This design was run with modified .lib files in place of the original ASAP7 PDK's. Gate delays, capacitances and power were changed (see the excerpt below), so these are not the results of the original ASAP7. The PDK's .lef, .gds and wire RC files are unchanged.

### config.mk
export PLATFORM = asap7
export DESIGN_NAME = digit_len_seq
export DESIGN_NICKNAME = d
export VERILOG_FILES = /design/src/rtl/digit_len_seq.sv
export SDC_FILE = /design/constraint.sdc
export NUM_CORES = 1
export LEC_CHECK = 0
export BUFFER_PORTS_ARGS = -buffer_cell BUFx2_ASAP7_75t_R
export CORE_MARGIN = 1
export CORE_UTILIZATION = 55
export CORNER = TC
export DETAILED_ROUTE_END_ITERATION = 10
export PLACE_DENSITY = 0.75
export RECOVER_POWER = 25
export SLEW_MARGIN = 20
export SYNTH_ARGS = -nofsm -noshare
export SYNTH_HDL_FRONTEND = slang
export SYNTH_SLANG_ARGS = --single-unit
export TC_NLDM_LIB_FILES = /design/modified/asap7sc7p5t_AO_RVT_TT_nldm_211120.lib /design/modified/asap7sc7p5t_INVBUF_RVT_TT_nldm_220122.lib /design/modified/asap7sc7p5t_OA_RVT_TT_nldm_211120.lib /design/modified/asap7sc7p5t_SIMPLE_RVT_TT_nldm_211120.lib /design/modified/asap7sc7p5t_SEQ_RVT_TT_nldm_220123.lib
### constraint.sdc
# times in ps, capacitances in fF
create_clock -name clk -period 3750 [get_ports clk]
set_input_delay 375 -clock clk [delete_from_list [all_inputs] [get_ports clk]]
set_output_delay 375 -clock clk [all_outputs]
set_load 1 [all_outputs]
### src/rtl/digit_len_seq.sv
// Decimal digit counter: repeatedly divides the captured operand by 10, one digit per enabled cycle.
// Optional DIGIT_LEN_BCD_EN adds the bcd output holding the extracted digits (LSD first).
module digit_len_seq #(
  parameter int W    = 34,
  parameter int MAXD = 10,
  parameter int LW   = $clog2(MAXD+1)
) (
  input  logic            clk,
  input  logic            rst,
  input  logic            en,
  input  logic            start,
  input  logic [W-1:0]    in,
  input  logic            pad_even,
  output logic            busy,
  output logic            done,
  output logic [LW-1:0]   len,
  output logic [LW:0]     len_even,
`ifdef DIGIT_LEN_BCD_EN
  output logic [4*MAXD-1:0] bcd,
`endif
  output logic            ovf
);

  typedef enum logic [1:0] {IDLE, RUN, DONE} state_t;

  state_t        state, nxt;
  logic [W-1:0]  temp;
  logic [W-1:0]  quot;
  logic [3:0]    digit;
  logic [LW-1:0] cnt;
  logic          mode;
  logic          finish;

  assign quot   = temp / W'(10);
  assign digit  = 4'(temp % W'(10));
  // Stop on exhausted operand or once the digit budget is spent (overflow case).
  assign finish = (temp == '0) || (cnt == LW'(MAXD));
  assign busy   = (state != IDLE);

  always_ff @(posedge clk or posedge rst) begin
    if (rst)     state <= IDLE;
    else if (en) state <= nxt;
  end

  always_comb begin
    nxt = state;
    case (state)
      IDLE:    if (start) nxt = RUN;
      RUN:     if (finish) nxt = DONE;
      DONE:    nxt = IDLE;
      default: nxt = IDLE;
    endcase
  end

  always_ff @(posedge clk or posedge rst) begin
    if (rst) begin
      temp     <= '0;
      cnt      <= '0;
      mode     <= 1'b0;
      done     <= 1'b0;
      len      <= '0;
      len_even <= '0;
      ovf      <= 1'b0;
    end else if (en) begin
      case (state)
        IDLE: if (start) begin
          temp <= in;
          mode <= pad_even;
          cnt  <= '0;
        end
        RUN: begin
          if (!finish) begin
            temp <= quot;
            cnt  <= cnt + 1'b1;
          end else begin
            len      <= cnt;
            ovf      <= (temp != '0);
            len_even <= (LW+1)'(cnt) + (LW+1)'(mode & cnt[0]);
            done     <= 1'b1;
          end
        end
        DONE:    done <= 1'b0;
        default: ;
      endcase
    end
  end

`ifdef DIGIT_LEN_BCD_EN
  always_ff @(posedge clk or posedge rst) begin
    if (rst) begin
      bcd <= '0;
    end else if (en) begin
      if (state == IDLE && start) begin
        bcd <= '0;
      end else if (state == RUN && !finish) begin
        for (int i = 0; i < MAXD; i++)
          if (cnt == LW'(i)) bcd[i*4 +: 4] <= digit;
      end
    end
  end
`endif

endmodule
### asap7_excerpts/config.mk
# Some lines of asap7/config.mk
# A value set with ?= is a default, which the design's own settings replace.
export DONT_USE_CELLS          = *x1p*_ASAP7* *xp*_ASAP7*
export DONT_USE_CELLS          += SDF* ICG*
export IO_PLACER_H             ?= M4
export IO_PLACER_V             ?= M5
export PLACE_DENSITY ?= 0.60
export MIN_ROUTING_LAYER       ?= M2
export MIN_CLK_ROUTING_LAYER   ?= M4
export MAX_ROUTING_LAYER       ?= M7
### asap7_excerpts/tech.lef
# Some lines of asap7/lef/asap7_tech_1x_201209.lef
LAYER M1
  TYPE ROUTING ;
  DIRECTION VERTICAL ;
  PITCH 0.036 ;
  WIDTH 0.018 ;
END M1
LAYER M2
  TYPE ROUTING ;
  DIRECTION HORIZONTAL ;
  WIDTH 0.018 ;
  PITCH 0.045 0.036 ;
END M2
LAYER M3
  TYPE ROUTING ;
  DIRECTION VERTICAL ;
  PITCH 0.036 ;
  WIDTH 0.018 ;
END M3
LAYER M4
  TYPE ROUTING ;
  DIRECTION HORIZONTAL ;
  PITCH 0.048 ;
  WIDTH 0.024 ;
END M4
LAYER M5
  TYPE ROUTING ;
  DIRECTION VERTICAL ;
  PITCH 0.048 ;
  WIDTH 0.024 ;
END M5
LAYER M6
  TYPE ROUTING ;
  DIRECTION HORIZONTAL ;
  PITCH 0.064 ;
  WIDTH 0.032 ;
END M6
LAYER M7
  TYPE ROUTING ;
  DIRECTION VERTICAL ;
  PITCH 0.064 ;
  WIDTH 0.032 ;
  TYPE ROUTING ;
  DIRECTION VERTICAL ;
END M7
# Some lines of asap7/lef/asap7sc7p5t_28_R_1x_220121a.lef
SITE asap7sc7p5t
  CLASS CORE ;
  SIZE 0.054 BY 0.270 ;
END asap7sc7p5t
### asap7_excerpts/setRC.tcl
# Some lines of asap7/setRC.tcl
# kohm/um and fF/um, for estimates until the routed wires are extracted.
set_layer_rc -layer M2 -resistance 4.62311E-02 -capacitance 1.84542E-01
set_layer_rc -layer M3 -resistance 3.63251E-02 -capacitance 1.53955E-01
set_layer_rc -layer M4 -resistance 2.03083E-02 -capacitance 1.89434E-01
set_layer_rc -layer M5 -resistance 1.93005E-02 -capacitance 1.71593E-01
set_layer_rc -layer M6 -resistance 1.18619E-02 -capacitance 1.76146E-01
set_layer_rc -layer M7 -resistance 1.25311E-02 -capacitance 1.47030E-01
set_wire_rc -signal -resistance 3.23151E-02 -capacitance 1.73323E-01
set_wire_rc -clock -resistance 5.13971E-02 -capacitance 1.44549E-01
### asap7_excerpts/modified/cells.lib
/* modified .lib (not the original values) */
/* Excerpt of the modified library that the flow read. It holds, for a selection of cell families,
   the type with the most instances after synthesis of the first run. Some cells of the worst setup
   path after layout of the first run are included. Some of that path's arcs have their delay table,
   with only the index points near the path's slews and loads. Where several tables fit an arc's
   edges, the slowest sets its delay; tables that set no delay on this path are left out. Further
   tables are examples, with their first few index points only. Units and nominal conditions, the
   same in each file, are given once. Everything else is left out. */
/* /design/modified/asap7sc7p5t_AO_RVT_TT_nldm_211120.lib (modified) */
library (asap7sc7p5t_AO_RVT_TT_nldm_211120) {
  delay_model : table_lookup;
  capacitive_load_unit (1,ff);
  leakage_power_unit : "1pW";
  time_unit : "1ps";
  voltage_unit : "1V";
  nom_voltage : 0.7;
  lu_table_template (delay_template_7x7_x1) {
    variable_1 : input_net_transition;
    variable_2 : total_output_net_capacitance;
  }
  power_lut_template (power_template_7x7_x1) {
    variable_1 : input_transition_time;
    variable_2 : total_output_net_capacitance;
  }
  cell (AO21x1_ASAP7_75t_R) {
    area : 0.08748;
    leakage_power () {
      value : 70.3731;
    }
    pin (Y) {
      direction : output;
      function : "(A1 * A2) + (B)";
      internal_power () {
        related_pin : "B";
        when : "(!A1 * !A2)";
        rise_power (power_template_7x7_x1) {
          index_1 ("5, 10");
          index_2 ("0.72, 1.44");
          values ( \
            "0.105115, 0.109331", \
            "0.100788, 0.104766" \
          );
        }
      }
    }
    pin (A1) {
      direction : input;
      capacitance : 0.494862;
    }
    pin (A2) {
      direction : input;
      capacitance : 0.507318;
    }
    pin (B) {
      direction : input;
      capacitance : 0.507956;
    }
  }
  cell (AOI221x1_ASAP7_75t_R) {
    area : 0.20412;
    pin (Y) {
      direction : output;
      function : "(!A1 * !B1 * !C) + (!A1 * !B2 * !C) + (!A2 * !B1 * !C) + (!A2 * !B2 * !C)";
      timing () {
        related_pin : "C";
        timing_sense : negative_unate;
        timing_type : combinational;
        when : "(A1 * !A2 * B1 * !B2)";
        cell_rise (delay_template_7x7_x1) {
          index_1 ("10, 20");
          index_2 ("1.44, 2.88, 5.76");
          values ( \
            "20.6974, 30.3006, 49.3059", \
            "24.0595, 33.5323, 52.7785" \
          );
        }
      }
    }
    pin (A1) {
      direction : input;
      capacitance : 0.785227;
    }
    pin (A2) {
      direction : input;
      capacitance : 0.743561;
    }
    pin (B1) {
      direction : input;
      capacitance : 0.784944;
    }
    pin (B2) {
      direction : input;
      capacitance : 0.748583;
    }
    pin (C) {
      direction : input;
      capacitance : 0.773636;
    }
  }
}
/* /design/modified/asap7sc7p5t_INVBUF_RVT_TT_nldm_220122.lib (modified) */
library (asap7sc7p5t_INVBUF_RVT_TT_nldm_211120) {
  lu_table_template (delay_template_7x7_x1) {
    variable_1 : input_net_transition;
    variable_2 : total_output_net_capacitance;
  }
  cell (BUFx2_ASAP7_75t_R) {
    area : 0.0729;
    leakage_power () {
      value : 80.4913;
    }
    pin (Y) {
      direction : output;
      function : "A";
      timing () {
        related_pin : "A";
        timing_sense : positive_unate;
        timing_type : combinational;
        cell_rise (delay_template_7x7_x1) {
          index_1 ("5, 10, 20");
          index_2 ("1.44, 2.88");
          values ( \
            "22.9664, 27.4629", \
            "25.3772, 29.7792", \
            "29.7583, 34.1901" \
          );
        }
      }
    }
    pin (A) {
      direction : input;
      capacitance : 0.486194;
    }
  }
  cell (INVx1_ASAP7_75t_R) {
    area : 0.04374;
    leakage_power () {
      value : 25.0678;
    }
    pin (Y) {
      direction : output;
      function : "!A";
    }
    pin (A) {
      direction : input;
      capacitance : 0.595131;
    }
  }
  cell (INVx2_ASAP7_75t_R) {
    area : 0.05832;
    pin (Y) {
      direction : output;
      function : "!A";
      timing () {
        related_pin : "A";
        timing_sense : negative_unate;
        timing_type : combinational;
        cell_fall (delay_template_7x7_x1) {
          index_1 ("160, 320");
          index_2 ("5.76, 11.52");
          values ( \
            "47.3148, 68.438", \
            "62.7688, 92.1545" \
          );
        }
      }
    }
    pin (A) {
      direction : input;
      capacitance : 1.1451;
    }
  }
}
/* /design/modified/asap7sc7p5t_OA_RVT_TT_nldm_211120.lib (modified) */
library (asap7sc7p5t_OA_RVT_TT_nldm_211120) {
  lu_table_template (delay_template_7x7_x1) {
    variable_1 : input_net_transition;
    variable_2 : total_output_net_capacitance;
  }
  power_lut_template (power_template_7x7_x1) {
    variable_1 : input_transition_time;
    variable_2 : total_output_net_capacitance;
  }
  cell (OA21x2_ASAP7_75t_R) {
    area : 0.10206;
    leakage_power () {
      value : 108.471;
    }
    pin (Y) {
      direction : output;
      function : "(A1 * B) + (A2 * B)";
      internal_power () {
        related_pin : "B";
        when : "(!A1 * A2)";
        rise_power (power_template_7x7_x1) {
          index_1 ("5, 10");
          index_2 ("1.44, 2.88");
          values ( \
            "0.207675, 0.21771", \
            "0.203247, 0.212981" \
          );
        }
      }
    }
    pin (A1) {
      direction : input;
      capacitance : 0.454841;
    }
    pin (A2) {
      direction : input;
      capacitance : 0.479611;
    }
    pin (B) {
      direction : input;
      capacitance : 0.469576;
    }
  }
  cell (OAI21x1_ASAP7_75t_R) {
    area : 0.11664;
    pin (Y) {
      direction : output;
      function : "(!A1 * !A2) + (!B)";
      timing () {
        related_pin : "A2";
        timing_sense : negative_unate;
        timing_type : combinational;
        cell_rise (delay_template_7x7_x1) {
          index_1 ("10, 20, 40, 80");
          index_2 ("1.44, 2.88, 5.76, 11.52");
          values ( \
            "15.9884, 22.2015, 34.5042, 59.0215", \
            "18.9296, 25.1417, 37.4552, 61.9351", \
            "23.5531, 30.6991, 43.3343, 68.0167", \
            "30.0853, 39.0755, 54.015, 79.8548" \
          );
        }
      }
    }
    pin (A1) {
      direction : input;
      capacitance : 0.912168;
    }
    pin (A2) {
      direction : input;
      capacitance : 0.781048;
    }
    pin (B) {
      direction : input;
      capacitance : 1.02557;
    }
  }
}
/* /design/modified/asap7sc7p5t_SIMPLE_RVT_TT_nldm_211120.lib (modified) */
library (asap7sc7p5t_SIMPLE_RVT_TT_nldm_211120) {
  lu_table_template (delay_template_7x7_x1) {
    variable_1 : input_net_transition;
    variable_2 : total_output_net_capacitance;
  }
  cell (AND2x2_ASAP7_75t_R) {
    area : 0.08748;
    leakage_power () {
      value : 68.9016;
    }
    pin (Y) {
      direction : output;
      function : "(A * B)";
    }
    pin (A) {
      direction : input;
      capacitance : 0.376994;
    }
    pin (B) {
      direction : input;
      capacitance : 0.410531;
    }
  }
  cell (AND3x2_ASAP7_75t_R) {
    area : 0.10206;
    pin (Y) {
      direction : output;
      function : "(A * B * C)";
      timing () {
        related_pin : "A";
        timing_sense : positive_unate;
        timing_type : combinational;
        cell_fall (delay_template_7x7_x1) {
          index_1 ("40, 80");
          index_2 ("1.44, 2.88, 5.76");
          values ( \
            "20.6217, 22.8465, 26.7785", \
            "26.4347, 28.8887, 32.9223" \
          );
        }
      }
    }
    pin (A) {
      direction : input;
      capacitance : 0.460557;
    }
    pin (B) {
      direction : input;
      capacitance : 0.429628;
    }
    pin (C) {
      direction : input;
      capacitance : 0.455609;
    }
  }
  cell (MAJx2_ASAP7_75t_R) {
    area : 0.13122;
    leakage_power () {
      value : 157.313;
    }
    pin (Y) {
      direction : output;
      function : "(A * B) + (A * C) + (B * C)";
      timing () {
        related_pin : "C";
        timing_sense : positive_unate;
        timing_type : combinational;
        when : "(!A * B)";
        cell_fall (delay_template_7x7_x1) {
          index_1 ("20, 40, 80");
          index_2 ("1.44, 2.88, 5.76");
          values ( \
            "31.29, 34.8111, 40.6057", \
            "36.4536, 39.9634, 45.7759", \
            "44.1947, 47.8671, 53.9184" \
          );
        }
      }
    }
    pin (A) {
      direction : input;
      capacitance : 0.442237;
    }
    pin (B) {
      direction : input;
      capacitance : 0.834505;
    }
    pin (C) {
      direction : input;
      capacitance : 0.709667;
    }
  }
  cell (NAND2x1_ASAP7_75t_R) {
    area : 0.08748;
    leakage_power () {
      value : 53.8289;
    }
    pin (Y) {
      direction : output;
      function : "(!A) + (!B)";
    }
    pin (A) {
      direction : input;
      capacitance : 1.02979;
    }
    pin (B) {
      direction : input;
      capacitance : 1.02994;
    }
  }
  cell (NAND3x1_ASAP7_75t_R) {
    area : 0.16038;
    pin (Y) {
      direction : output;
      function : "(!A) + (!B) + (!C)";
      timing () {
        related_pin : "A";
        timing_sense : negative_unate;
        timing_type : combinational;
        cell_fall (delay_template_7x7_x1) {
          index_1 ("20, 40");
          index_2 ("1.44, 2.88, 5.76, 11.52");
          values ( \
            "10.0986, 13.5256, 19.633, 31.8536", \
            "12.8094, 17.3557, 24.4997, 36.6588" \
          );
        }
      }
    }
    pin (A) {
      direction : input;
      capacitance : 1.34532;
    }
    pin (B) {
      direction : input;
      capacitance : 1.31074;
    }
    pin (C) {
      direction : input;
      capacitance : 1.25632;
    }
  }
  cell (NOR2x1_ASAP7_75t_R) {
    area : 0.08748;
    leakage_power () {
      value : 68.9328;
    }
    pin (Y) {
      direction : output;
      function : "(!A * !B)";
    }
    pin (A) {
      direction : input;
      capacitance : 1.04141;
    }
    pin (B) {
      direction : input;
      capacitance : 1.05787;
    }
  }
  cell (NOR3x1_ASAP7_75t_R) {
    area : 0.16038;
    pin (Y) {
      direction : output;
      function : "(!A * !B * !C)";
      timing () {
        related_pin : "B";
        timing_sense : negative_unate;
        timing_type : combinational;
        cell_fall (delay_template_7x7_x1) {
          index_1 ("80, 160");
          index_2 ("0.72, 1.44");
          values ( \
            "22.4987, 26.4349", \
            "30.768, 35.9067" \
          );
        }
      }
    }
    pin (A) {
      direction : input;
      capacitance : 1.36847;
    }
    pin (B) {
      direction : input;
      capacitance : 1.32934;
    }
    pin (C) {
      direction : input;
      capacitance : 1.28461;
    }
  }
  cell (OR3x1_ASAP7_75t_R) {
    area : 0.08748;
    leakage_power () {
      value : 51.369;
    }
    pin (Y) {
      direction : output;
      function : "(A) + (B) + (C)";
    }
    pin (A) {
      direction : input;
      capacitance : 0.66249;
    }
    pin (B) {
      direction : input;
      capacitance : 0.619429;
    }
    pin (C) {
      direction : input;
      capacitance : 0.61975;
    }
  }
  cell (OR5x1_ASAP7_75t_R) {
    area : 0.11664;
    pin (Y) {
      direction : output;
      function : "(A) + (B) + (C) + (D) + (E)";
      timing () {
        related_pin : "A";
        timing_sense : positive_unate;
        timing_type : combinational;
        cell_fall (delay_template_7x7_x1) {
          index_1 ("20, 40");
          index_2 ("1.44, 2.88");
          values ( \
            "47.7462, 55.5867", \
            "53.3927, 61.2074" \
          );
        }
      }
    }
    pin (A) {
      direction : input;
      capacitance : 0.57866;
    }
    pin (B) {
      direction : input;
      capacitance : 0.526027;
    }
    pin (C) {
      direction : input;
      capacitance : 0.524167;
    }
    pin (D) {
      direction : input;
      capacitance : 0.524872;
    }
    pin (E) {
      direction : input;
      capacitance : 0.566657;
    }
  }
  cell (TIEHIx1_ASAP7_75t_R) {
    area : 0.04374;
    leakage_power () {
      value : 0.517331;
    }
    pin (H) {
      direction : output;
      function : "1";
    }
  }
  cell (XNOR2x2_ASAP7_75t_R) {
    area : 0.16038;
    leakage_power () {
      value : 158.48;
    }
    pin (Y) {
      direction : output;
      function : "(A * B) + (!A * !B)";
      timing () {
        related_pin : "B";
        timing_sense : negative_unate;
        timing_type : combinational;
        when : "!A";
        cell_fall (delay_template_7x7_x1) {
          index_1 ("40, 80");
          index_2 ("1.44, 2.88, 5.76");
          values ( \
            "42.5834, 46.2598, 52.2531", \
            "48.269, 51.9188, 57.8937" \
          );
        }
      }
    }
    pin (A) {
      direction : input;
      capacitance : 0.768397;
    }
    pin (B) {
      direction : input;
      capacitance : 0.742875;
    }
  }
}
/* /design/modified/asap7sc7p5t_SEQ_RVT_TT_nldm_220123.lib (modified) */
library (asap7sc7p5t_SEQ_RVT_TT_nldm_220123) {
  lu_table_template (delay_template_7x7) {
    variable_1 : input_net_transition;
    variable_2 : total_output_net_capacitance;
  }
  power_lut_template (passive_power_template_7x1) {
    variable_1 : input_transition_time;
  }
  cell (DFFASRHQNx1_ASAP7_75t_R) {
    area : 0.37908;
    leakage_power () {
      value : 216.416;
    }
    pin (QN) {
      direction : output;
      function : "IQN";
      timing () {
        related_pin : "CLK";
        timing_sense : non_unate;
        timing_type : rising_edge;
        cell_rise (delay_template_7x7) {
          index_1 ("20, 40, 80");
          index_2 ("11.52, 23.04, 46.08");
          values ( \
            "146.47, 208.363, 331.667", \
            "153.968, 216.073, 338.967", \
            "164.66, 226.724, 349.862" \
          );
        }
      }
    }
    pin (CLK) {
      direction : input;
      capacitance : 0.41198;
      internal_power () {
        when : "(!D * !RESETN * !SETN * !QN)";
        rise_power (passive_power_template_7x1) {
          index_1 ("5, 10, 20");
          values ( \
            "0.210941, 0.208645, 0.20479" \
          );
        }
      }
    }
    pin (D) {
      direction : input;
      capacitance : 0.499894;
    }
    pin (RESETN) {
      direction : input;
      capacitance : 0.658413;
    }
    pin (SETN) {
      direction : input;
      capacitance : 0.960711;
    }
    ff (IQN,IQNN) {
      clear : "!SETN";
      clocked_on : "CLK";
      next_state : "!D";
      preset : "!RESETN";
    }
  }
}
The following results are with the modified .lib, not the original.
Use of the excerpt's cells after synthesis of the first run:

Cells by type
* AO21x1: number 86, area 7.523 sq um
* AND2x2: number 73, area 6.386 sq um
* INVx1: number 70, area 3.062 sq um
* NAND2x1: number 69, area 6.036 sq um
* OR3x1: number 65, area 5.686 sq um
* OA21x2: number 63, area 6.430 sq um
* BUFx2: number 57, area 4.155 sq um
* DFFASRHQNx1: number 52, area 19.712 sq um
* OAI21x1: number 33, area 3.849 sq um
* NOR2x1: number 28, area 2.449 sq um
* AOI221x1: number 10, area 2.041 sq um
* NAND3x1: number 9, area 1.443 sq um
* MAJx2: number 9, area 1.181 sq um
* OR5x1: number 9, area 1.050 sq um
* NOR3x1: number 8, area 1.283 sq um
* XNOR2x2: number 5, area 0.802 sq um
* AND3x2: number 3, area 0.306 sq um
* INVx2: number 3, area 0.175 sq um
* TIEHIx1: number 1, area 0.044 sq um
* other types (29): number 394, area 50.097 sq um
* all cells: number 1047, area 123.711 sq um

Slew, load and delay along the final worst setup path of the first run:

Loads are pin plus wire capacitance. Wire resistance can move a delay away from a plain table lookup.

* path type: register to register
* launch clock arrival: 80.3 ps

Arcs
* DFFASRHQNx1: timing arc CLK to QN, edges rise to rise, input wire delay 0.0 ps, input slew 37.0 ps, fanout 19, load 13.76 fF, cell delay 163.9 ps
* INVx2: timing arc A to Y, edges rise to fall, input wire delay 1.7 ps, input slew 183.3 ps, fanout 9, load 6.75 fF, cell delay 52.9 ps
* AND3x2: timing arc A to Y, edges fall to fall, input wire delay 1.1 ps, input slew 66.7 ps, fanout 5, load 3.36 fF, cell delay 27.4 ps
* AO32x1: timing arc B2 to Y, edges fall to fall, input wire delay 0.3 ps, input slew 14.6 ps, fanout 1, load 0.88 fF, cell delay 36.8 ps
* OAI22x1: timing arc B1 to Y, edges fall to rise, input wire delay 0.1 ps, input slew 17.4 ps, fanout 7, load 5.94 fF, cell delay 39.1 ps
* AOI221x1: timing arc A2 to Y, edges rise to fall, input wire delay 0.9 ps, input slew 92.8 ps, fanout 2, load 1.66 fF, cell delay 44.4 ps
* OA21x2: timing arc A2 to Y, edges fall to fall, input wire delay 0.1 ps, input slew 59.6 ps, fanout 1, load 0.90 fF, cell delay 40.9 ps
* OAI21x1: timing arc A2 to Y, edges fall to rise, input wire delay 0.1 ps, input slew 12.0 ps, fanout 9, load 6.64 fF, cell delay 38.5 ps
* AOI211x1: timing arc A2 to Y, edges rise to fall, input wire delay 0.7 ps, input slew 72.7 ps, fanout 1, load 0.83 fF, cell delay 37.6 ps
* OAI21x1: timing arc A2 to Y, edges fall to rise, input wire delay 0.1 ps, input slew 41.3 ps, fanout 2, load 1.59 fF, cell delay 24.5 ps
* OA21x2: timing arc B to Y, edges rise to rise, input wire delay 0.1 ps, input slew 31.5 ps, fanout 13, load 10.15 fF, cell delay 50.8 ps
* XNOR2x2: timing arc B to Y, edges rise to fall, input wire delay 1.3 ps, input slew 56.9 ps, fanout 2, load 1.34 fF, cell delay 44.7 ps
* [... 15 more ...]
* NOR3x1: timing arc B to Y, edges rise to fall, input wire delay 2.4 ps, input slew 134.3 ps, fanout 1, load 0.69 fF, cell delay 27.9 ps
* AO32x1: timing arc A3 to Y, edges fall to fall, input wire delay 0.1 ps, input slew 27.0 ps, fanout 1, load 0.83 fF, cell delay 41.3 ps
* AOI221x1: timing arc C to Y, edges fall to rise, input wire delay 0.0 ps, input slew 16.3 ps, fanout 6, load 5.39 fF, cell delay 48.8 ps
* AO21x1: timing arc A1 to Y, edges rise to rise, input wire delay 0.4 ps, input slew 90.9 ps, fanout 1, load 0.62 fF, cell delay 31.9 ps
* OA31x2: timing arc B1 to Y, edges rise to rise, input wire delay 0.0 ps, input slew 13.2 ps, fanout 3, load 2.48 fF, cell delay 36.1 ps
* NAND3x1: timing arc A to Y, edges rise to fall, input wire delay 0.2 ps, input slew 20.5 ps, fanout 6, load 3.87 fF, cell delay 15.6 ps
* OA211x2: timing arc B to Y, edges fall to fall, input wire delay 0.2 ps, input slew 23.3 ps, fanout 2, load 1.99 fF, cell delay 47.1 ps
* OR5x1: timing arc A to Y, edges fall to fall, input wire delay 0.2 ps, input slew 21.3 ps, fanout 2, load 1.87 fF, cell delay 50.4 ps
* OR2x2: timing arc A to Y, edges fall to fall, input wire delay 0.1 ps, input slew 27.2 ps, fanout 5, load 3.57 fF, cell delay 36.3 ps
* MAJx2: timing arc C to Y, edges fall to fall, input wire delay 0.4 ps, input slew 20.8 ps, fanout 1, load 0.70 fF, cell delay 29.7 ps
* OA211x2: timing arc A2 to Y, edges fall to fall, input wire delay 0.1 ps, input slew 11.7 ps, fanout 1, load 1.35 fF, cell delay 36.4 ps
* OAI22x1: timing arc B1 to Y, edges fall to rise, input wire delay 0.2 ps, input slew 16.6 ps, fanout 1, load 0.64 fF, cell delay 16.3 ps

* arrival time: 1758.7 ps
* data required time: 3802.7 ps
* setup slack: 2043.9 ps

The following results are with the modified .lib, not the original.
==> implementation parameters, run 1 <==
Parameter                              Value

Logic synthesis
  Cell type with the highest aggregate area in the netlist ... DFFASRHQNx1_ASAP7_75t_R
  Fraction of the yosys area taken by sequential cells ... 0.159
  Synthesized flop and latch total ... 52
  Mean instance size in the synthesized netlist ... between 0.1 and 0.15 µm²
  Post-Synthesis Cells ... about 1000
  Dominant synthesized flop cell ... DFFASRHQNx1_ASAP7_75t_R
  Post-synth design cell area ... 124 µm²
  Synth Warn # ... 1
  Unique masters post-synth ... between 40 and 50
  Largest cells by area after synthesis ... DFFASRHQNx1_ASAP7_75t_R 16%, AO21x1_ASAP7_75t_R 6.1%, OA21x2_ASAP7_75t_R 5.2%, AND2x2_ASAP7_75t_R 5.2%, AND3x1_ASAP7_75t_R 5.1%
  Area share of the leading cell type in the synthesized netlist ... 0.159
  Share of flip-flops with an asynchronous set or reset ... 1.00

Global routing
  Vias in the first global route ... approximately 8900
  Wire length of the first global-routing pass ... around 4400 µm
  Overall Global Routing Usage ... 0.113
  Total gr overflow ... 0
  Largest net degree at the start of global routing ... 53

Worst setup path
  Setup crit end kind ... flop
  Family with the most delay on the worst path ... compound AO/OA/AOI/OAI gates
  Critical Path Max Stage Delay ... ~160 ps
  Startpoint types ... flop
  Worst setup path category ... flop to flop
  R2r setup slk ... slightly above 2000 ps
  Worst-path maximum fanout ... 19
  Most frequent cell on the critical path ... AO32x1_ASAP7_75t_R
  Required time at the worst-slack endpoint ... 3803 ps
  Path depth of the worst reg2reg path ... 38
  Critical Path Slowest Stage Cell ... DFFASRHQNx1_ASAP7_75t_R
  Reg-to-Reg End ... temp[1]$_DFFE_PP0P_
  Launching point of the worst reg2reg path ... temp[33]$_DFFE_PP0P_
  Arrival time worst endpoint ... 1759 ps
  Number of buffer and inverter stages on the critical path ... 1

STA
  Hold violation total from the final report ... 0
  Slew Limit Fails ... 0
  Final setup violating endpoints ... 0
  Worst-case clock skew ... approximately 5.7 ps
  Transition time at the pin with the least slew margin ... about 300 ps
  RSZ-0062 raised after global routing ... no
  Worst max-slew margin expressed relative to the limit ... 0.0727
  Highest clock rate ... between 500 and 600 MHz
  Final sum of negative setup slack ... 0 ps
  Final critical-path required period ... approximately 1700 ps
  Final clock period utilization by the worst path ... 0.455

Route
  Average wire per cell in the routed design ... between 2 and 2.5 µm
  Residual antenna-violating net count after detailed routing ... 0
  Detailed-route wire length ... ~2800 µm
  Count of TritonRoute iterations in the first routing pass ... 4
  DRC ... 0
  First-iteration detailed-routing DRC count ... 470
  Via count ... ~11000
  Vias/cell ... around 9.0

Clock tree
  Clock slew seen by the registers of the worst setup and hold paths ... between 30 and 40 ps
  Hold_buf cts ... 0
  Post-CTS setup buffers ... 0
  Maximum count of clock buffers along a single path ... 2
  Clock latency at the later pin of the worst-skew pair ... 81 ps
  TritonCTS clock tree ... built
  Number of buffers added by the clock tree synthesis step ... 5
  Root cell of the clock tree ... BUFx4_ASAP7_75t_R
  Number of H-tree levels ... 2
  Gates resized, CTS repair ... 0
  Clock Sink Count ... 52

Finish
  Number of standard cells in the final layout excluding fillers ... between 1000 and 1500
  Fraction of final layout cells with drive strength greater than 1 ... 0.308
  # nets final ... 1124
  Count of inserted antenna diode cells ... 0
  Final std cell area, no fill ... approximately 130 µm²
  Synth-to-layout area growth ... 3.47%
  Utilization after layout ... 0.576

Die
  Initial Util ... 0.557
  Number of core rows ... 55
  Die extent in x ... roughly 17 µm
  Die Area ... 289 µm²
  I/O pin cnt ... 51
  Core region area ... about 220 µm²
  Die height ... roughly 17 µm

Place
  Post-DP HPWL ... around 2000 µm
  Gpl congestion ... around 0.63
  Number of buffers inserted by port buffering ... 50
  Cell area reported after detailed placement ... 127 µm²
  Total placed cells including tap cells ... about 1200

Min path
  Hold Path Stages ... 1
  Source of the worst hold timing path ... len_even[4]$_DFFE_PP0P_
  Min-delay worst type ... flop to flop
  Sink of the worst hold path ... len_even[4]$_DFFE_PP0P_

Flow run
  Max capacitance violation total ... 0

Outcome
  Result of the run ... finished clean
layer usage:
metal	vias up	track usage	routed length (µm)
M1	4028	-	-
M2	5861	0.293	991
M3	852	0.224	1380
M4	58	0.0173	352
M5	0	0.0131	44
M6	0	0	0
M7	-	0	0
worst reg2reg max path: cells and delay by family, from the launching register on:
| family | cells | stage delay, ps |
|---|---|---|
| flip-flops | 1 | 164 |
| buffers and inverters | 1 | 55 |
| AND/OR/NAND/NOR | 9 | 313 |
| adder cells (fa/ha/maj) | 1 | 30 |
| XOR/XNOR | 1 | 46 |
| AO/OA/AOI/OAI | 26 | 1071 |
cells by family (layout without fill, tap and decap cells):
kind of cell    Yosys count  after routing  share of synthesized area
buf+inv                 148            136                     0.0761
simple gates            437            437                      0.335
other cells               1             52                   0.000354
compound gates          394            394                      0.412
fa+ha+maj                 9              9                    0.00955
flops                    52             52                      0.159
xor+xnor                  6              6                    0.00778
per-stage QoR:
step / setup slack [ps] / hold slack [ps]
2_1_floorplan: 2256 / 70.3
3_3_place_gp: 2099 / 73.4
3_5_place_dp: 2072 / 74.3
4_1_cts: 2059 / 71.4
5_1_grt: 1987 / 75.0
6_report: 2044 / 72.1
cell type report:
cell class              instances  area, µm²
multi-input cells             846       94.5
fillers                      1213       94.1
flip-flops and latches         52       19.7
repair buffers                 54       3.98
inverters                      74       3.32
well taps                     110       3.21
tie cells                      52       2.27
clock buffers                   6      0.831
clock inverters                 2      0.131
cell usage after synthesis (25+ instances only):
cell type                 n
AO21x1_ASAP7_75t_R       86
AND2x2_ASAP7_75t_R       73
AND3x1_ASAP7_75t_R       72
INVx1_ASAP7_75t_R        70
NAND2x1_ASAP7_75t_R      69
OR3x1_ASAP7_75t_R        65
OA21x2_ASAP7_75t_R       63
BUFx2_ASAP7_75t_R        57
DFFASRHQNx1_ASAP7_75t_R  52
OA211x2_ASAP7_75t_R      41
OR4x1_ASAP7_75t_R        38
OAI21x1_ASAP7_75t_R      33
AND4x1_ASAP7_75t_R       32
AO221x1_ASAP7_75t_R      32
NOR2x1_ASAP7_75t_R       28
AOI21x1_ASAP7_75t_R      25
state kept, by name (all words and copies together), names as in the netlist:
register	count
cnt	4
done	1
len	4
len_even	5
mode	1
ovf	1
state	2
temp	34
cells in the final DEF (no fill, tap or decap), types with 3 or more instances in the layout:
cell type	instances
AO22x1_ASAP7_75t_R	9
AND3x1_ASAP7_75t_R	72
AOI211x1_ASAP7_75t_R	13
NAND2x1_ASAP7_75t_R	69
BUFx2_ASAP7_75t_R	51
AOI21x1_ASAP7_75t_R	25
NOR3x1_ASAP7_75t_R	8
OA211x2_ASAP7_75t_R	41
OAI22x1_ASAP7_75t_R	5
OA31x2_ASAP7_75t_R	12
OR3x1_ASAP7_75t_R	65
NAND2x2_ASAP7_75t_R	3
INVx1_ASAP7_75t_R	69
AND3x2_ASAP7_75t_R	3
OA21x2_ASAP7_75t_R	63
AO31x2_ASAP7_75t_R	20
BUFx4_ASAP7_75t_R	5
MAJx2_ASAP7_75t_R	9
OR5x1_ASAP7_75t_R	9
AO221x1_ASAP7_75t_R	32
AND4x1_ASAP7_75t_R	32
AOI221x1_ASAP7_75t_R	10
AOI22x1_ASAP7_75t_R	9
NAND3x1_ASAP7_75t_R	9
AND2x2_ASAP7_75t_R	73
INVx2_ASAP7_75t_R	5
XNOR2x2_ASAP7_75t_R	5
AO32x1_ASAP7_75t_R	15
TIEHIx1_ASAP7_75t_R	52
BUFx3_ASAP7_75t_R	3
AO21x1_ASAP7_75t_R	86
NOR2x1_ASAP7_75t_R	28
OR4x1_ASAP7_75t_R	38
DFFASRHQNx1_ASAP7_75t_R	52
AND5x1_ASAP7_75t_R	12
OAI21x1_ASAP7_75t_R	33
AO211x2_ASAP7_75t_R	13
OR2x2_ASAP7_75t_R	14
how the worst max path moves through the flow:
stage / start / to / slack (ps) / depth (start not counted)
floorplan: temp[29]$_DFFE_PP0P_ / temp[1]$_DFFE_PP0P_ / 2256 / 41
global route: temp[33]$_DFFE_PP0P_ / temp[1]$_DFFE_PP0P_ / 1987 / 38
CTS: temp[33]$_DFFE_PP0P_ / temp[1]$_DFFE_PP0P_ / 2059 / 38
detailed placement: temp[33]$_DFFE_PP0P_ / temp[0]$_DFFE_PP0P_ / 2072 / 38
global placement: temp[33]$_DFFE_PP0P_ / temp[0]$_DFFE_PP0P_ / 2099 / 38
finish: temp[33]$_DFFE_PP0P_ / temp[1]$_DFFE_PP0P_ / 2044 / 38
Power of run 1 is not shown: default switching activity piles up to over one toggle a cycle in this logic, so the estimate is an artifact.
==> inputs of run 2 (changes only) <==
ABC_AREA = 1   (was not set)
PLACE_DENSITY = 0.76   (was 0.75)
clock period = 1625 ps   (was 3750 ps; I/O delays follow)
The following results are with the modified .lib, not the original.
==> implementation parameters, run 2 <==
Parameter                              Value

Outcome
  Result of the run ... finished, violations left
  Violated checks ... negative setup slack

STA
  Worst hold-check slack ... 69.5 ps
  Final clock period utilization by the worst path ... 1.18
  Final setup violating endpoints ... 7
  RSZ-0062 raised after global routing ... yes
  Final critical-path required period ... roughly 1900 ps
  Hold violation total from the final report ... 0
  Slew Limit Fails ... 0
  Highest clock rate ... between 500 and 600 MHz
  Post-route setup slack ... -287 ps
  Worst-case clock skew ... 5.45 ps
  Final sum of negative setup slack ... -1243 ps
  Worst max-slew margin expressed relative to the limit ... 0.277
  Transition time at the pin with the least slew margin ... around 230 ps

Logic synthesis
  Adder-cell area share of the yosys netlist ... 0
  XOR/XNOR share of the synthesized area ... 0.0337
  Post-Synthesis Cells ... between 700 and 800
  Post-synth design cell area ... about 87 µm²
  Synth Warn # ... 1
  Synthesized flop and latch total ... 52
  Cell type with the highest aggregate area in the netlist ... DFFASRHQNx1_ASAP7_75t_R
  Dominant synthesized flop cell ... DFFASRHQNx1_ASAP7_75t_R
  Largest family of logic cells by synthesized area ... simple AND/OR/NAND/NOR gates
  Mean instance size in the synthesized netlist ... 0.122 µm²
  Fraction of the yosys area taken by sequential cells ... 0.228
  Synth top cells by count ... 144 x NAND2x1_ASAP7_75t_R, 81 x INVx1_ASAP7_75t_R, 68 x NAND3x1_ASAP7_75t_R
  Leading cell type by number of instances after synthesis ... NAND2x1_ASAP7_75t_R
  Unique masters post-synth ... 31
  Post-synthesis simple-gate area fraction ... 0.494
  Share of flip-flops with an asynchronous set or reset ... 1.00
  Compound-gate portion of the synthesized area ... 0.176
  Area share of the leading cell type in the synthesized netlist ... 0.228
  Largest cells by area after synthesis ... DFFASRHQNx1_ASAP7_75t_R 23%, NAND2x1_ASAP7_75t_R 15%, NAND3x1_ASAP7_75t_R 13%, NAND2x2_ASAP7_75t_R 7.9%, OAI21x1_ASAP7_75t_R 4.7%

Clock tree
  Clock slew seen by the registers of the worst setup and hold paths ... 42 ps
  TritonCTS clock tree ... built
  Number of buffers added by the clock tree synthesis step ... 5
  Clock latency at the later pin of the worst-skew pair ... 84 ps
  Maximum count of clock buffers along a single path ... 2
  Root cell of the clock tree ... BUFx4_ASAP7_75t_R
  Number of H-tree levels ... 2
  Clock Sink Count ... 52

Finish
  Largest register by flop count ... temp
  Count of inserted antenna diode cells ... 0
  Footprint of the flip-flops and latches ... around 20 µm²
  Number of inserted filler cells in the final layout ... 809
  Largest registers ... temp x34, len_even x5
  Synth-to-layout area growth ... 23.9%
  Area of the multi-input gates ... roughly 63 µm²
  Fraction of final layout cells with drive strength greater than 1 ... 0.393
  # nets final ... around 950
  Max reg flops ... 34
  Final std cell area, no fill ... 107 µm²
  Commonest cells after routing, fill and taps aside ... 129 x NAND2x1_ASAP7_75t_R, 99 x BUFx3_ASAP7_75t_R, 75 x INVx1_ASAP7_75t_R
  Most common cell after layout, fill and taps aside ... NAND2x1_ASAP7_75t_R

Worst setup path
  Number of buffer and inverter stages on the critical path ... 5
  Startpoint types ... flop
  Setup crit end kind ... flop
  Worst setup path category ... flop to flop
  CP Launch Point ... temp[31]$_DFFE_PP0P_
  Critical Path Slowest Stage Cell ... DFFASRHQNx1_ASAP7_75t_R
  Logic depth of the worst setup path including buffers ... 106
  Launching point of the worst reg2reg path ... temp[31]$_DFFE_PP0P_
  Critical Path Max Stage Delay ... 112 ps
  Worst-path maximum fanout ... 5
  Most frequent cell on the critical path ... NAND2x2_ASAP7_75t_R
  Path depth of the worst reg2reg path ... 106
  Family with the most delay on the worst path ... simple AND/OR/NAND/NOR gates
  Worst setup path endpoint ... temp[0]$_DFFE_PP0P_
  Arrival time worst endpoint ... 1977 ps
  Required time at the worst-slack endpoint ... about 1700 ps
  R2r setup slk ... -287 ps
  Reg-to-Reg End ... temp[0]$_DFFE_PP0P_

Die
  Die extent in x ... 14.5 µm
  Initial Util ... 0.558
  Number of core rows ... 46
  Die Area ... about 210 µm²
  I/O pin cnt ... between 50 and 60
  Die height ... 14.5 µm
  Core region area ... 155 µm²

Min path
  Min-delay worst type ... flop to flop

Global routing
  Total gr overflow ... 0
  Wire length of the first global-routing pass ... 2890 µm
  Vias in the first global route ... ~6600
  Overall Global Routing Usage ... 0.102
  Largest net degree at the start of global routing ... between 50 and 60

Route
  Detailed-route wire length ... between 1500 and 2000 µm
  DRC ... 0
  Average wire per cell in the routed design ... around 1.7 µm
  Via count ... ~6700
  Residual antenna-violating net count after detailed routing ... 0
  Count of TritonRoute iterations in the first routing pass ... 4
  Vias/cell ... about 6.6
  First-iteration detailed-routing DRC count ... 73

Place
  Cell area reported after detailed placement ... between 100 and 150 µm²
  Gpl congestion ... roughly 0.57
  Number of buffers inserted by port buffering ... 50
  Post-DP HPWL ... ~1300 µm

Flow run
  Max capacitance violation total ... 0
-- run 2: cell types whose count changed after synthesis, sizes merged, moves of 38 or more --
| cell | delta |
|---|---|
| OA211 | -39 |
| NAND2 | +119 |
| AND3 | -47 |
| BUF | -54 |
| AND2 | -38 |
| AO21 | -67 |
| NAND3 | +59 |
| OR3 | -39 |
-- run 2: logic make-up (layout without fill, tap and decap cells) --
family / count (synthesis) / in the layout
and+or+nand+nor: 392 / 392
AOI/OAI and AO/OA: 134 / 134
DFF: 52 / 52
xor gates and xnor gates: 18 / 18
other: 1 / 52
buffers and inverters: 114 / 263
-- run 2: worst min path at each step --
| stage | startpoint | to | slack, ps | cells after the start |
|---|---|---|---|---|
| after global placement | len_even[2]$_DFFE_PP0P_ | len_even[2]$_DFFE_PP0P_ | 73 | 1 |
| after CTS | len_even[2]$_DFFE_PP0P_ | len_even[2]$_DFFE_PP0P_ | 71 | 1 |
| after global routing | len_even[2]$_DFFE_PP0P_ | len_even[2]$_DFFE_PP0P_ | 74 | 1 |
| final | len_even[1]$_DFFE_PP0P_ | len_even[1]$_DFFE_PP0P_ | 69 | 1 |
| after detailed placement | len_even[2]$_DFFE_PP0P_ | len_even[2]$_DFFE_PP0P_ | 74 | 1 |
| after floorplan | len_even[4]$_DFFE_PP0P_ | len_even[4]$_DFFE_PP0P_ | 70 | 1 |
-- run 2: final cells by class --
class	instances	area share
clock buffers	5	0.00476
clock inverters	3	0.00503
inverters	94	0.0412
multi-input cells	544	0.587
flip-flops and latches	52	0.184
well taps	92	0.0250
tie cells	52	0.0212
repair buffers	161	0.132
-- run 2: timing repair --
item | CTS | global route
setup buffers | 16 | 8
pin swaps | 27 | 19
resized for setup | 19 | 12
hold buffers | 0 | 0
setup endpoints to repair | 7 | 8
-- run 2: per-stage QoR --
stage	utilization	setup WS, ps	cells
after floorplan	-	-187	762
after global placement	0.658	-218	969
after detailed placement	0.658	-275	969
after CTS	0.680	-272	993
after global routing	0.692	-373	1003
final	0.692	-287	1003
-- run 2: routing by layer --
layer / global-route usage / routed length, µm / share of wire / vias to the layer above
M2: 0.210 / 605 / 0.35 / 3679
M6: 0 / 0 / 0 / 0
M4: 0.0223 / 132 / 0.076 / 37
M7: 0 / 0 / 0 / -
M1: - / - / - / 2679
M3: 0.238 / 970 / 0.56 / 265
M5: 0.0174 / 36 / 0.021 / 0
Power of run 2 is left out for the same reason.
==> inputs of run 3 (changes only) <==
CORE_UTILIZATION = 50   (was 55)
CTS_BUF_LIST = BUFx8_ASAP7_75t_R BUFx16f_ASAP7_75t_R   (was not set)
PLACE_DENSITY = 0.7   (was 0.76)
The following results are with the modified .lib, not the original.
==> implementation parameters, run 3 (synthesized netlist as in run 2, its figures left out) <==
Parameter                              Value

Clock tree
  Root cell of the clock tree ... BUFx8_ASAP7_75t_R
  Clock slew seen by the registers of the worst setup and hold paths ... roughly 28 ps
  Number of H-tree levels ... 2
  Maximum count of clock buffers along a single path ... 2
  Clock Sink Count ... 52
  Clock latency at the later pin of the worst-skew pair ... between 60 and 70 ps
  TritonCTS clock tree ... built
  Hold_buf cts ... 0
  Number of buffers added by the clock tree synthesis step ... 5

Outcome
  Result of the run ... finished, violations left
  Violated checks ... negative setup slack

Route
  Vias/cell ... about 6.7
  Count of TritonRoute iterations in the first routing pass ... 3
  Via count ... 6719
  First-iteration detailed-routing DRC count ... 118
  Average wire per cell in the routed design ... 1.77 µm
  Detailed-route wire length ... roughly 1800 µm
  Residual antenna-violating net count after detailed routing ... 0
  DRC ... 0

STA
  Highest clock rate ... 529 MHz
  Final clock period utilization by the worst path ... 1.16
  Slew Limit Fails ... 0
  Hold violation total from the final report ... 0
  Worst max-slew margin expressed relative to the limit ... 0.349
  RSZ-0062 raised after global routing ... yes
  Post-route setup slack ... -266 ps
  Final setup violating endpoints ... 7
  Worst-case clock skew ... between 4 and 5 ps
  Transition time at the pin with the least slew margin ... around 210 ps
  Final critical-path required period ... 1891 ps

Finish
  Max reg flops ... 34
  Synth-to-layout area growth ... 24.0%
  Largest register by flop count ... temp
  Count of inserted antenna diode cells ... 0
  Number of inserted filler cells in the final layout ... 913
  Fraction of final layout cells with drive strength greater than 1 ... 0.390
  # nets final ... ~950
  Number of standard cells in the final layout excluding fillers ... just over 1000
  Most common cell after layout, fill and taps aside ... NAND2x1_ASAP7_75t_R
  Largest registers ... temp x34, len_even x5
  Commonest cells after routing, fill and taps aside ... 132 x NAND2x1_ASAP7_75t_R, 104 x BUFx3_ASAP7_75t_R, 76 x INVx1_ASAP7_75t_R

Min path
  Sink of the worst hold path ... len_even[2]$_DFFE_PP0P_
  Hold Path Stages ... 1
  Source of the worst hold timing path ... len_even[2]$_DFFE_PP0P_
  Min-delay worst type ... flop to flop

Worst setup path
  Critical Path Slowest Stage Cell ... DFFASRHQNx1_ASAP7_75t_R
  Launching point of the worst reg2reg path ... temp[31]$_DFFE_PP0P_
  Arrival time worst endpoint ... 1940 ps
  R2r setup slk ... -266 ps
  Required time at the worst-slack endpoint ... approximately 1700 ps
  Critical Path Max Stage Delay ... between 100 and 150 ps
  Path depth of the worst reg2reg path ... 118
  Reg-to-Reg End ... temp[0]$_DFFE_PP0P_
  Worst-path maximum fanout ... 6
  Setup crit end kind ... flop
  Startpoint types ... flop
  Most frequent cell on the critical path ... NAND2x2_ASAP7_75t_R
  Worst setup path category ... flop to flop

Global routing
  Overall Global Routing Usage ... 0.0946
  Wire length of the first global-routing pass ... 2900 µm
  Largest net degree at the start of global routing ... 53
  Total gr overflow ... 0
  Vias in the first global route ... about 6500

Place
  Total placed cells including tap cells ... 973
  Post-DP HPWL ... 1340 µm
  Number of buffers inserted by port buffering ... 50
  Gpl congestion ... 0.587

Die
  Initial Util ... 0.509
  Die height ... ~15 µm
  I/O pin cnt ... 51
  Die extent in x ... around 15 µm
  Number of core rows ... between 40 and 50
  Die Area ... ~230 µm²
  Core region area ... roughly 170 µm²

Flow run
  Max capacitance violation total ... 0
==> run 3: cell types whose count changed in the layout (fill, tap and decap cells not counted), sizes merged <==
cell     delta
BUF         +2
CKINVDC     -1
INV         +1
==> run 3: per-layer routing <==
metal | track usage | share of wire | wire [µm]
M7 | 0 | 0 | 0
M5 | 0.0133 | 0.015 | 27
M3 | 0.214 | 0.54 | 956
M4 | 0.0209 | 0.082 | 147
M2 | 0.206 | 0.37 | 654
M6 | 0 | 0 | 0
==> run 3: per-stage QoR <==
| stage | hold slack [ps] | worst slack (ps) | util | instance area [µm²] | TNS (ps) |
|---|---|---|---|---|---|
| 4_1_cts | 72.0 | -256 | 0.620 | 105 | -1006 |
| 3_3_place_gp | 72.9 | -218 | 0.600 | 102 | -791 |
| 2_1_floorplan | 70.3 | -187 | - | 89.4 | -575 |
| 6_report | 70.7 | -266 | 0.631 | 107 | -1040 |
| 5_1_grt | 75.0 | -352 | 0.631 | 107 | -1589 |
| 3_5_place_dp | 73.1 | -265 | 0.600 | 102 | -1053 |
==> run 3: worst max-delay path: cells and delay by family, from the launching register on <==
family          cells  cell delay, ps
compound gates      7             173
simple gates      105            1418
flops               1             107
xor+xnor            2              61
buf+inv             4              83
==> run 3: how the worst max path moves through the flow <==
stage                         startpoint             endpoint  depth (start not counted)
floorplan           temp[31]$_DFFE_PP0P_  temp[0]$_DFFE_PP0P_                        111
global placement    temp[31]$_DFFE_PP0P_  temp[0]$_DFFE_PP0P_                        115
detailed placement  temp[31]$_DFFE_PP0P_  temp[0]$_DFFE_PP0P_                        117
CTS                 temp[31]$_DFFE_PP0P_  temp[0]$_DFFE_PP0P_                        113
global route        temp[31]$_DFFE_PP0P_  temp[0]$_DFFE_PP0P_                        116
finish              temp[31]$_DFFE_PP0P_  temp[0]$_DFFE_PP0P_                        118
==> run 3: what timing repair did <==
item                       CTS  global route
pin swaps                   20            40
setup endpoints to repair    7             8
setup buffers               16            10
resized for setup           14            10
==> run 3: layout make-up <==
class | count | area [µm²] | share of cell area
clock buffers | 5 | 0.875 | 0.00816
inverters | 94 | 4.40 | 0.0411
clock inverters | 3 | 0.292 | 0.00272
flip-flops and latches | 52 | 19.7 | 0.184
repair buffers | 163 | 14.1 | 0.131
tie cells | 52 | 2.27 | 0.0212
multi-input cells | 544 | 62.8 | 0.585
well taps | 96 | 2.80 | 0.0261
Power of run 3 is left out for the same reason.
